## src/rtl/intr_pkg.sv

```systemverilog
// Shared types and sizing helpers for the interrupt controller.
package intr_pkg;

  localparam int N_SRC_DEFAULT = 4;

  typedef enum logic [1:0] {
    ST_IDLE    = 2'd0,
    ST_REQ     = 2'd1,
    ST_SERVICE = 2'd2
  } state_t;

  // Width of a source index; never narrower than one bit.
  function automatic int id_width(input int n);
    return (n > 1) ? $clog2(n) : 1;
  endfunction

endpackage

```

## src/rtl/intr_prio_enc.sv

```systemverilog
// Fixed-priority encoder: the lowest-index set bit wins.
module intr_prio_enc
  import intr_pkg::*;
#(
  parameter int N    = N_SRC_DEFAULT,
  parameter int ID_W = id_width(N)
) (
  input  logic [N-1:0]    eligible,
  output logic            valid,
  output logic [ID_W-1:0] idx
);

  // Scan upward and keep the first hit only.
  always_comb begin
    valid = 1'b0;
    idx   = '0;
    for (int unsigned i = 0; i < N; i++) begin
      if (eligible[i] && !valid) begin
        valid = 1'b1;
        idx   = ID_W'(i);
      end
    end
  end

endmodule

```

## src/rtl/intr_ctrl.sv

```systemverilog
// Edge-triggered, maskable, fixed-priority interrupt controller with an
// ack/eoi handshake and a request timeout that re-arbitrates.
module intr_ctrl
  import intr_pkg::*;
#(
  parameter  int N_SRC   = N_SRC_DEFAULT,
  parameter  int TIMEOUT = 16,
  localparam int ID_W    = id_width(N_SRC)
) (
  input  logic             clk,
  input  logic             rst_n,
  input  logic [N_SRC-1:0] src,
  input  logic             mask_we,
  input  logic [N_SRC-1:0] mask_din,
  input  logic             ack,
  input  logic             eoi,
  output logic             intr,
  output logic [ID_W-1:0]  id,
  output logic [N_SRC-1:0] pending
);

  localparam int CNT_W = $clog2(TIMEOUT + 1);
  localparam logic [CNT_W-1:0] CNT_MAX  = CNT_W'(TIMEOUT);
  localparam logic [CNT_W-1:0] CNT_LAST = CNT_W'(TIMEOUT - 1);

  state_t             state;
  state_t             state_nxt;
  logic [N_SRC-1:0]   prev_src;
  logic [N_SRC-1:0]   mask;
  logic [N_SRC-1:0]   rise;
  logic [N_SRC-1:0]   eligible;
  logic [N_SRC-1:0]   clr_vec;
  logic [CNT_W-1:0]   cnt;
  logic               win_valid;
  logic [ID_W-1:0]    win_idx;
  logic               timeout_hit;
  logic               latch_id;
  logic               ack_take;
  logic               cnt_clr;

  assign rise        = src & ~prev_src;
  assign eligible    = pending & mask;
  assign timeout_hit = (cnt >= CNT_LAST);

  intr_prio_enc #(
    .N    (N_SRC),
    .ID_W (ID_W)
  ) u_prio (
    .eligible (eligible),
    .valid    (win_valid),
    .idx      (win_idx)
  );

  // State register plus the registered outputs that follow it.
  always_ff @(posedge clk) begin
    if (!rst_n) begin
      state <= ST_IDLE;
      intr  <= 1'b0;
      id    <= '0;
      cnt   <= '0;
    end else begin
      state <= state_nxt;
      intr  <= (state_nxt == ST_REQ);
      if (latch_id) begin
        id <= win_idx;
      end
      if (cnt_clr) begin
        cnt <= '0;
      end else if (state == ST_REQ && cnt != CNT_MAX) begin
        cnt <= cnt + 1'b1;
      end
    end
  end

  // Next-state decision; ack outranks a simultaneous timeout.
  always_comb begin
    state_nxt = state;
    unique case (state)
      ST_IDLE: begin
        if (win_valid) state_nxt = ST_REQ;
      end
      ST_REQ: begin
        if (ack)              state_nxt = ST_SERVICE;
        else if (timeout_hit) state_nxt = ST_IDLE;
      end
      ST_SERVICE: begin
        if (eoi) state_nxt = ST_IDLE;
      end
      default: state_nxt = ST_IDLE;
    endcase
  end

  // Control strobes derived from the current state and its inputs.
  always_comb begin
    latch_id = (state == ST_IDLE) && win_valid;
    ack_take = (state == ST_REQ) && ack;
    cnt_clr  = (state != ST_REQ) && (state_nxt == ST_REQ);
    clr_vec  = '0;
    for (int unsigned i = 0; i < N_SRC; i++) begin
      clr_vec[i] = ack_take && (id == ID_W'(i));
    end
  end

  // Edge capture, pending flags and mask; a fresh edge beats an ack clear.
  always_ff @(posedge clk) begin
    if (!rst_n) begin
      prev_src <= src;
      pending  <= '0;
      mask     <= '1;
    end else begin
      prev_src <= src;
      pending  <= (pending & ~clr_vec) | rise;
      if (mask_we) begin
        mask <= mask_din;
      end
    end
  end

endmodule
```

## config.mk

```make
export PLATFORM = ihp-sg13g2
export DESIGN_NAME = intr_ctrl
export DESIGN_NICKNAME = d
export VERILOG_FILES = /design/src/rtl/intr_pkg.sv /design/src/rtl/intr_prio_enc.sv /design/src/rtl/intr_ctrl.sv
export SDC_FILE = /design/constraint.sdc
export NUM_CORES = 1
export LEC_CHECK = 0
export CAP_MARGIN = 30
export CORE_AREA = 24 24 87 90
export DETAILED_ROUTE_END_ITERATION = 8
export DIE_AREA = 0 0 111 114
export DONT_BUFFER_PORTS = 1
export GPL_TIMING_DRIVEN = 0
export PLACE_DENSITY = 0.63
export RECOVER_POWER = 25
export SLEW_MARGIN = 15
export SYNTH_ARGS = -nofsm -noshare
export SYNTH_HDL_FRONTEND = slang
export SYNTH_SLANG_ARGS = --single-unit
```

## constraint.sdc

```tcl
create_clock -name clk -period 2.5 [get_ports clk]
set_clock_uncertainty 0.2 [all_clocks]
set_input_delay 0.125 -clock clk [delete_from_list [all_inputs] [get_ports clk]]
set_output_delay 0.125 -clock clk [all_outputs]
set_load 0.005 [all_outputs]
```

==> metrics.cfg, run 1 <==
[sta]
fin_setup_tns_ns=0
slew_headroom=0.911
worst_slew_pin_slew_ns=0.223
hold_viol_final=0
layout_min_cycle_time_ns=1.44
setup-violations-final=0
rsz0062_at_grt=no
clock.fmax_mhz=694
maxSlewViolCount=0
drv_fanout=0
post-route-period-util=0.577

[floorplan]
dieArea_um2=12700
die_w_um=111
core_um2=3800
start_util=0.452
rows=16
io_pins=20
dieHeight_um=114
tapCellCount=0

[finish]
area_growth_pct=25.3
stdcell_count=137
num-fill-cells=216
final_nets=149
final_util=0.567
insertedDiodeCount=0
layout-drive-gt1-share=0.0657

[drt]
drt-initial-drc-count=55
drt_wl_total_um=2960
drt.antenna.violating_nets=0
via_count=745
drtPass1Iterations=4
via_per_inst=5.44
drc=0
drt-wirelength-per-cell_um=21.6

[clock_tree]
cts.repair.resized=0
clk_latency_ns=0.21
cts_buffers=5
cts_tree=done
ctsHoldBuffers=14
numClockSinks=21
cts_setup_buffers=0
clk_pin_slew_ns=0.08
cts_htree_levels=2
cts_root_buf=buf_2
cts_buffer_depth=2

[critical_path]
arrival_ns=1.35
required_ns=2.41
worstPathCellList=dlygate4sd3_1 > nand2_1 > dlygate4sd3_1 > nand3_1 > dlygate4sd3_1
slowest_delay_ns=0.39
cp_slowest_cell=dlygate4sd3_1
path_common_cell=dlygate4sd3_1
crit_type=primary input to flop
start_kind=primary input
crit_buf_inv=3
cp_max_fo=1
crit_family=buffers and inverters
cp-end-kind=flop

[placed_design]
placed_cells_incl_taps=115
port_buffers=0
place.gp.congestion=0.493
detailed_place_hpwl_um=2210

[logic_synthesis]
ys_ff_latch=21
yosysUniqueCellTypes=24
synth_cells=95
seq_area_frac_synth=0.598
synthesis.area_um2=1720
yosys_warnings=1
syn_area_per_cell_um2=18.1

[global_routing]
antenna_found_initial=0
grt_overflow_total=0
grt_max_degree=9
grt_pass1_vias=779
grt_usage=0.0367
grt_pass1_wl_um=4900

[power_and_ir_drop]
powerDensity_nw_per_um2=308
max-vdd-ir-drop_mv=1.46
total_power_uw=663
p_leak_nw=113

[outcome]
status=finished clean

[run]
cap_violations=0

[min_path]
hold_path_class=primary input to flop

==> worst paths after layout <==
kind,depth (start not counted),from,endpoint,slack (ns)
max,5,mask_din[2],mask[2],1.06
min,1,src[0],prev_src[0],0.12
max reg2reg,4,state[0],cnt[3],1.36
min reg2reg,2,prev_src[1],pending[1],0.13
==> area by class of cell <==
cell class                      instances  area, um2  area share
Timing Repair Buffer                   14        229       0.106
Sequential cell                        21       1030       0.477
Multi-Input combinational cell         68        657       0.305
Inverter                                5       27.2      0.0126
Clock buffer                            5       45.4      0.0210
Tie cell                               21        152      0.0707
Clock inverter                          3       16.3     0.00758
==> cells in the final DEF, fill, tap and decap left out <==
cell type	n
nand3_1	8
nor2b_1	2
xor2_1	3
or3_1	1
nand2b_1	7
and2_1	1
nand2b_2	1
a22oi_1	5
nand4_1	3
tiehi	21
xnor2_1	1
nor2_2	2
and3_1	1
buf_2	5
nand3b_1	1
nor2b_2	1
nor2_1	10
dfrbpq_1	21
inv_1	8
dlygate4sd3_1	14
nor4_1	2
a21oi_1	6
o21ai_1	2
nor3_1	2
a21o_1	2
nand2_1	7
==> flip-flops by register name (all words and copies together), names as in the netlist <==
register  count
id            2
cnt           5
state         2
prev_src      4
mask          4
pending       4
==> cells by family after synthesis <==
| kind of cell | after synthesis | synth area share |
|---|---|---|
| other | 1 | 0.00422 |
| buffers and inverters | 5 | 0.0158 |
| and+or+nand+nor | 49 | 0.260 |
| xor gates and xnor gates | 4 | 0.0338 |
| DFF | 21 | 0.598 |
| AOI/OAI and AO/OA | 15 | 0.0885 |
==> through the flow <==
| step | worst slack (ns) | hold WS [ns] | instance area [um2] |
|---|---|---|---|
| after global routing | 1.05 | 0.108 | 2160 |
| final | 1.06 | 0.123 | 2160 |
| after global placement | 1.39 | -0.0422 | 1870 |
| after CTS | 1.08 | 0.115 | 2160 |
| after detailed placement | 1.37 | -0.0423 | 1870 |
| after floorplan | 1.49 | -0.0428 | 1870 |
==> per-layer routing <==
layer	global-route usage	vias to the layer above	routed length [um]
Metal5	0	-	0
Metal4	0	0	34
Metal3	0.0608	6	1430
Metal2	0.0899	336	1490
Metal1	-	403	-
==> where the power goes <==
group / total (mW) / switching (mW) / internal (mW)
Sequential: 0.484 / 0.0153 / 0.468
Clock: 0.119 / 0.0756 / 0.0436
Combinational: 0.0600 / 0.0284 / 0.0316
==> synthesized netlist by cell type (all sizes together) <==
cell | n | area, um2
dfrbpq | 21 | 1030
nor2 | 12 | 94.3
nand2b | 8 | 78.0
nand3 | 8 | 72.6
nand2 | 7 | 50.8
a21oi | 6 | 54.4
a22oi | 5 | 54.2
inv | 5 | 27.2
nand4 | 3 | 32.7
nor2b | 3 | 30.8
xor2 | 3 | 43.5
a21o | 2 | 25.4
nor3 | 2 | 18.1
nor4 | 2 | 21.8
o21ai | 2 | 18.1
and2 | 1 | 9.07
and3 | 1 | 12.7
nand3b | 1 | 12.7
or3 | 1 | 12.7
tiehi | 1 | 7.26
xnor2 | 1 | 14.5
Power figures use the tool's default switching activity.
==> run 2: changes to the inputs <==
--- a/config.mk
+++ b/config.mk
@@ -11,7 +11,7 @@
 export DIE_AREA = 0 0 111 114
 export DONT_BUFFER_PORTS = 1
 export GPL_TIMING_DRIVEN = 0
-export PLACE_DENSITY = 0.63
+export PLACE_DENSITY = 0.65
 export RECOVER_POWER = 25
 export SLEW_MARGIN = 15
 export SYNTH_ARGS = -nofsm -noshare
==> constraint.sdc (replaced) <==
create_clock -name clk -period 1.2 [get_ports clk]
set_clock_uncertainty 0.2 [all_clocks]
set_input_delay 0.06 -clock clk [delete_from_list [all_inputs] [get_ports clk]]
set_output_delay 0.06 -clock clk [all_outputs]
set_load 0.005 [all_outputs]
==> metrics.cfg, run 2 (synthesis results as in run 1) <==
[finish]
num-fill-cells=214
ff_latch_area_um2=1030
stdcell_count=138
final_nets=150
multi_input_area_um2=662
largest_reg_flops=5
top_register=cnt
insertedDiodeCount=0
layout-drive-gt1-share=0.0870
area_growth_pct=25.5
mostFrequentLayoutCells=tiehi, dfrbpq_1, dlygate4sd3_1
final_common_cell=tiehi

[drt]
drt-initial-drc-count=68
drc=0
metal4WireLength_um=42
via_per_inst=5.35
drt.antenna.violating_nets=0
via_count=738
wl_metal3_um=1320
wl_metal2_um=1720
drtPass1Iterations=4
drt_wl_total_um=3080
drt-wirelength-per-cell_um=22.3

[critical_path]
r2r-end=cnt[2]
required_ns=1.09
cp-end-kind=flop
r2r-start=state[1]
start_kind=flop
reg2reg_depth=5
crit_type=flop to flop
arrival_ns=1.00
crit_start=state[1]
reg2reg_slack_ns=0.09
cp_max_fo=5

[sta]
layout_min_cycle_time_ns=1.11
clock.fmax_mhz=900
post-route-period-util=0.926
rsz0062_at_grt=no
worst_slew_pin_slew_ns=0.157
slew_headroom=0.937
maxSlewViolCount=0
drv_fanout=0
worst_slack_ns=0.0893
setup-violations-final=0
hold_viol_final=0
fin_setup_tns_ns=0

[floorplan]
rows=16
dieHeight_um=114
die_w_um=111
tapCellCount=0
core_um2=3800
start_util=0.452
dieArea_um2=12700
io_pins=20

[outcome]
status=finished clean

[global_routing]
grt_usage=0.0363
grt_overflow_total=0
grt_pass1_vias=734
grt_max_degree=9
antenna_found_initial=0
grt_pass1_wl_um=4630

[min_path]
min_delay_worst_endpoint=prev_src[0]
min_from=src[0]
holdPathStages=1
hold_path_class=primary input to flop

[clock_tree]
cts_buffer_depth=2
numClockSinks=21
cts_htree_levels=2
cts_buffers=5
clk_pin_slew_ns=0.06
clk_latency_ns=0.21
cts_root_buf=buf_2
cts_tree=done

[power_and_ir_drop]
powerDensity_nw_per_um2=642
p_leak_nw=112
max-vdd-ir-drop_mv=2.53
total_power_mw=1.39

[placed_design]
detailed_place_hpwl_um=2210
place.gp.congestion=0.496
pre_cts_ws_ns=0.0620
placed_cells_incl_taps=115
port_buffers=0

[run]
cap_violations=0

run 2: cell count changes in the layout (fill, tap and decap cells not counted):
cell           change
buf_4              +1
nand2b_2           +1
dfrbpq_2           +1
dfrbpq_1           -1
nand2b_1           -1
buf_1              +2
dlygate4sd3_1      -2
run 2: worst max-delay path, cell delays in order, from the launching register on:
cell      delay (ns)
dfrbpq_1        0.23
nor2_2          0.13
nor2b_1         0.17
nand3b_1        0.11
buf_4           0.12
nor2_1          0.04
run 2: worst max path at each step:
stage / to / slack (ns) / cells after the start
global route: cnt[4] / 0.02 / 5
finish: cnt[2] / 0.09 / 5
floorplan: cnt[3] / 0.19 / 4
detailed placement: cnt[0] / 0.06 / 4
CTS: cnt[0] / 0.04 / 4
global placement: cnt[0] / 0.09 / 4
run 2: metal layers:
| layer | global-route usage | vias to the layer above | share of wire |
|---|---|---|---|
| Metal1 | - | 408 | - |
| Metal2 | 0.0949 | 320 | 0.56 |
| Metal3 | 0.0557 | 10 | 0.43 |
| Metal4 | 0 | 0 | 0.014 |
| Metal5 | 0 | - | 0 |
run 2: power breakdown:
part,switching (mW),internal (mW)
clock,0.155,0.0907
combinational,0.0632,0.0694
sequential,0.0317,0.977
total,0.250,1.14
run 2: repair_timing:
action	CTS	global route
hold buffers	12	0
endpoints found under the hold margin	21	0
setup endpoints to repair	0	7
gates resized for setup	0	2
setup buffers	0	3
run 2: cell type report:
class,count,share of cell area
clock inverter,3,0.00756
inverter,5,0.0126
multi-input combinational,68,0.307
sequential,21,0.477
clock buffer,5,0.0210
timing repair buffer,15,0.104
tie,21,0.0706
run 2: metrics by stage:
step | area (um2) | util | hold slack [ns]
after floorplan | 1870 | - | -0.108
after global placement | 1870 | 0.490 | -0.107
after detailed placement | 1870 | 0.490 | -0.107
after CTS | 2120 | 0.558 | 0.0487
after global routing | 2160 | 0.568 | 0.0259
final | 2160 | 0.568 | 0.0547
==> run 3: changes to the inputs <==
--- a/config.mk
+++ b/config.mk
@@ -13,6 +13,7 @@
 export GPL_TIMING_DRIVEN = 0
 export PLACE_DENSITY = 0.65
 export RECOVER_POWER = 25
+export SKIP_LAST_GASP = 1
 export SLEW_MARGIN = 15
 export SYNTH_ARGS = -nofsm -noshare
 export SYNTH_HDL_FRONTEND = slang
==> constraint.sdc (replaced) <==
create_clock -name clk -period 1.2 [get_ports clk]
set_clock_uncertainty 0.2 [all_clocks]
set_input_delay 0.24 -clock clk [delete_from_list [all_inputs] [get_ports clk]]
set_output_delay 0.24 -clock clk [all_outputs]
set_load 0.005 [all_outputs]
==> metrics.cfg, run 3 (synthesis results as in run 1) <==
[outcome]
status=finished clean

[critical_path]
cp_max_fo=7
cp-end-kind=flop
reg2reg_depth=4
arrival_ns=1.02
required_ns=1.09
crit_type=flop to flop
r2r-start=state[0]
crit_start=state[0]
start_kind=flop

[placed_design]
placed_area_um2=1870
port_buffers=0
place.gp.congestion=0.496
detailed_place_hpwl_um=2210

[finish]
largest_reg_flops=5
mostFrequentLayoutCells=dfrbpq_1, tiehi, dlygate4sd3_1
final_nets=151
insertedDiodeCount=0
layout-drive-gt1-share=0.0791
num-fill-cells=212
area_growth_pct=26.4
design_area_um2=2170
top_register=cnt

[min_path]
min_from=rst_n
hold_path_class=primary input to flop
holdPathStages=2

[power_and_ir_drop]
powerDensity_nw_per_um2=637
max-vdd-ir-drop_mv=2.61
swShare=0.178
power_frac_seq=0.728
cell_internal_pwr_mw=1.14
p_sw_uw=247
p_leak_nw=112
power_frac_clock=0.176
combPwrFrac=0.096

[sta]
clock.fmax_mhz=883
rsz0062_at_grt=yes
maxSlewViolCount=0
fin_setup_tns_ns=0
layout_min_cycle_time_ns=1.13
post-route-period-util=0.944
slew_headroom=0.938
worst_slew_pin_slew_ns=0.156
setup-violations-final=0
hold_viol_final=0
drv_fanout=0

[floorplan]
dieHeight_um=114
io_pins=20
dieArea_um2=12700
core_um2=3800
start_util=0.452
tapCellCount=0
rows=16
die_w_um=111

[drt]
drtPass1Iterations=4
top_layer_used=Metal4
drt_wl_total_um=3100
drt-initial-drc-count=58
metal4WireLength_um=65
drt-wirelength-per-cell_um=22.3
via_per_inst=5.35
drt.antenna.violating_nets=0
wl_metal3_um=1380
wl_metal2_um=1660
via_count=744
drc=0

[clock_tree]
clk_pin_slew_ns=0.06
numClockSinks=21
cts_root_buf=buf_2
cts_buffer_depth=2
clk_latency_ns=0.20
cts_buffers=5
cts_tree=done
cts_htree_levels=2

[run]
cap_violations=0

[global_routing]
antenna_found_initial=0
grt_overflow_total=0
grt_pass1_vias=734
grt_max_degree=9
grt_pass1_wl_um=4670
grt_usage=0.0366

-- run 3: cell types whose count changed in the layout (fill, tap and decap cells not counted) --
cell / delta
dlygate4sd3_1: +1
dfrbpq_1: +1
dfrbpq_2: -1
-- run 3: stage by stage --
step / power (mW) / hold WS (ns) / std cells / setup WS, ns / util
final: 1.38 / 0.0255 / 139 / 0.0676 / 0.572
after global routing: 1.45 / 0.0101 / 139 / -0.00548 / 0.572
after CTS: 1.39 / 0.00672 / 135 / 0.0398 / 0.558
after detailed placement: 1.12 / 0.0728 / 115 / 0.0620 / 0.490
after global placement: 1.11 / 0.0728 / 115 / 0.0886 / 0.490
after floorplan: 1.09 / 0.0722 / 115 / 0.185 / -
-- run 3: final timing paths --
check / end / slack (ns)
setup reg to reg: cnt[3] / 0.07
hold / removal: pending[2] / 0.03
hold reg to reg: pending[2] / 0.12
setup / recovery: cnt[3] / 0.07
-- run 3: repair_timing --
item / in CTS / in global routing
hold endpoints to repair: 14 / 1
hold buffers: 12 / 1
gates resized for setup: 0 / 1
endpoints found under the setup margin: 0 / 7
setup buffers: 0 / 3
-- run 3: power groups by stage --
stage                     clock [mW]  sequential, mW  combinational (mW)
after CTS                      0.258            1.01               0.119
after global routing           0.289            1.01               0.147
final                          0.244            1.01               0.133
after global placement             0            1.02              0.0887
after detailed placement           0            1.03              0.0913
after floorplan                    0            1.01              0.0772
-- run 3: worst max-delay path: stages, from the launching register on --
cell and delay [ns]:
dfrbpq_1 0.26, nor2b_2 0.22, nand4_1 0.16, xor2_1 0.13
nor2_2 0.05
-- run 3: final cells by class --
| type | count | area (um2) | area share |
|---|---|---|---|
| sequential | 21 | 1030 | 0.473 |
| multi-input combinational | 68 | 662 | 0.305 |
| timing repair buffer | 16 | 241 | 0.111 |
| tie | 21 | 152 | 0.0701 |
| clock buffer | 5 | 45.4 | 0.0209 |
| inverter | 5 | 27.2 | 0.0125 |
| clock inverter | 3 | 16.3 | 0.00751 |
-- run 3: routing by layer --
| metal | GRT usage | vias up |
|---|---|---|
| Metal1 | - | 411 |
| Metal2 | 0.0949 | 316 |
| Metal3 | 0.0568 | 17 |
| Metal4 | 0 | 0 |
| Metal5 | 0 | - |
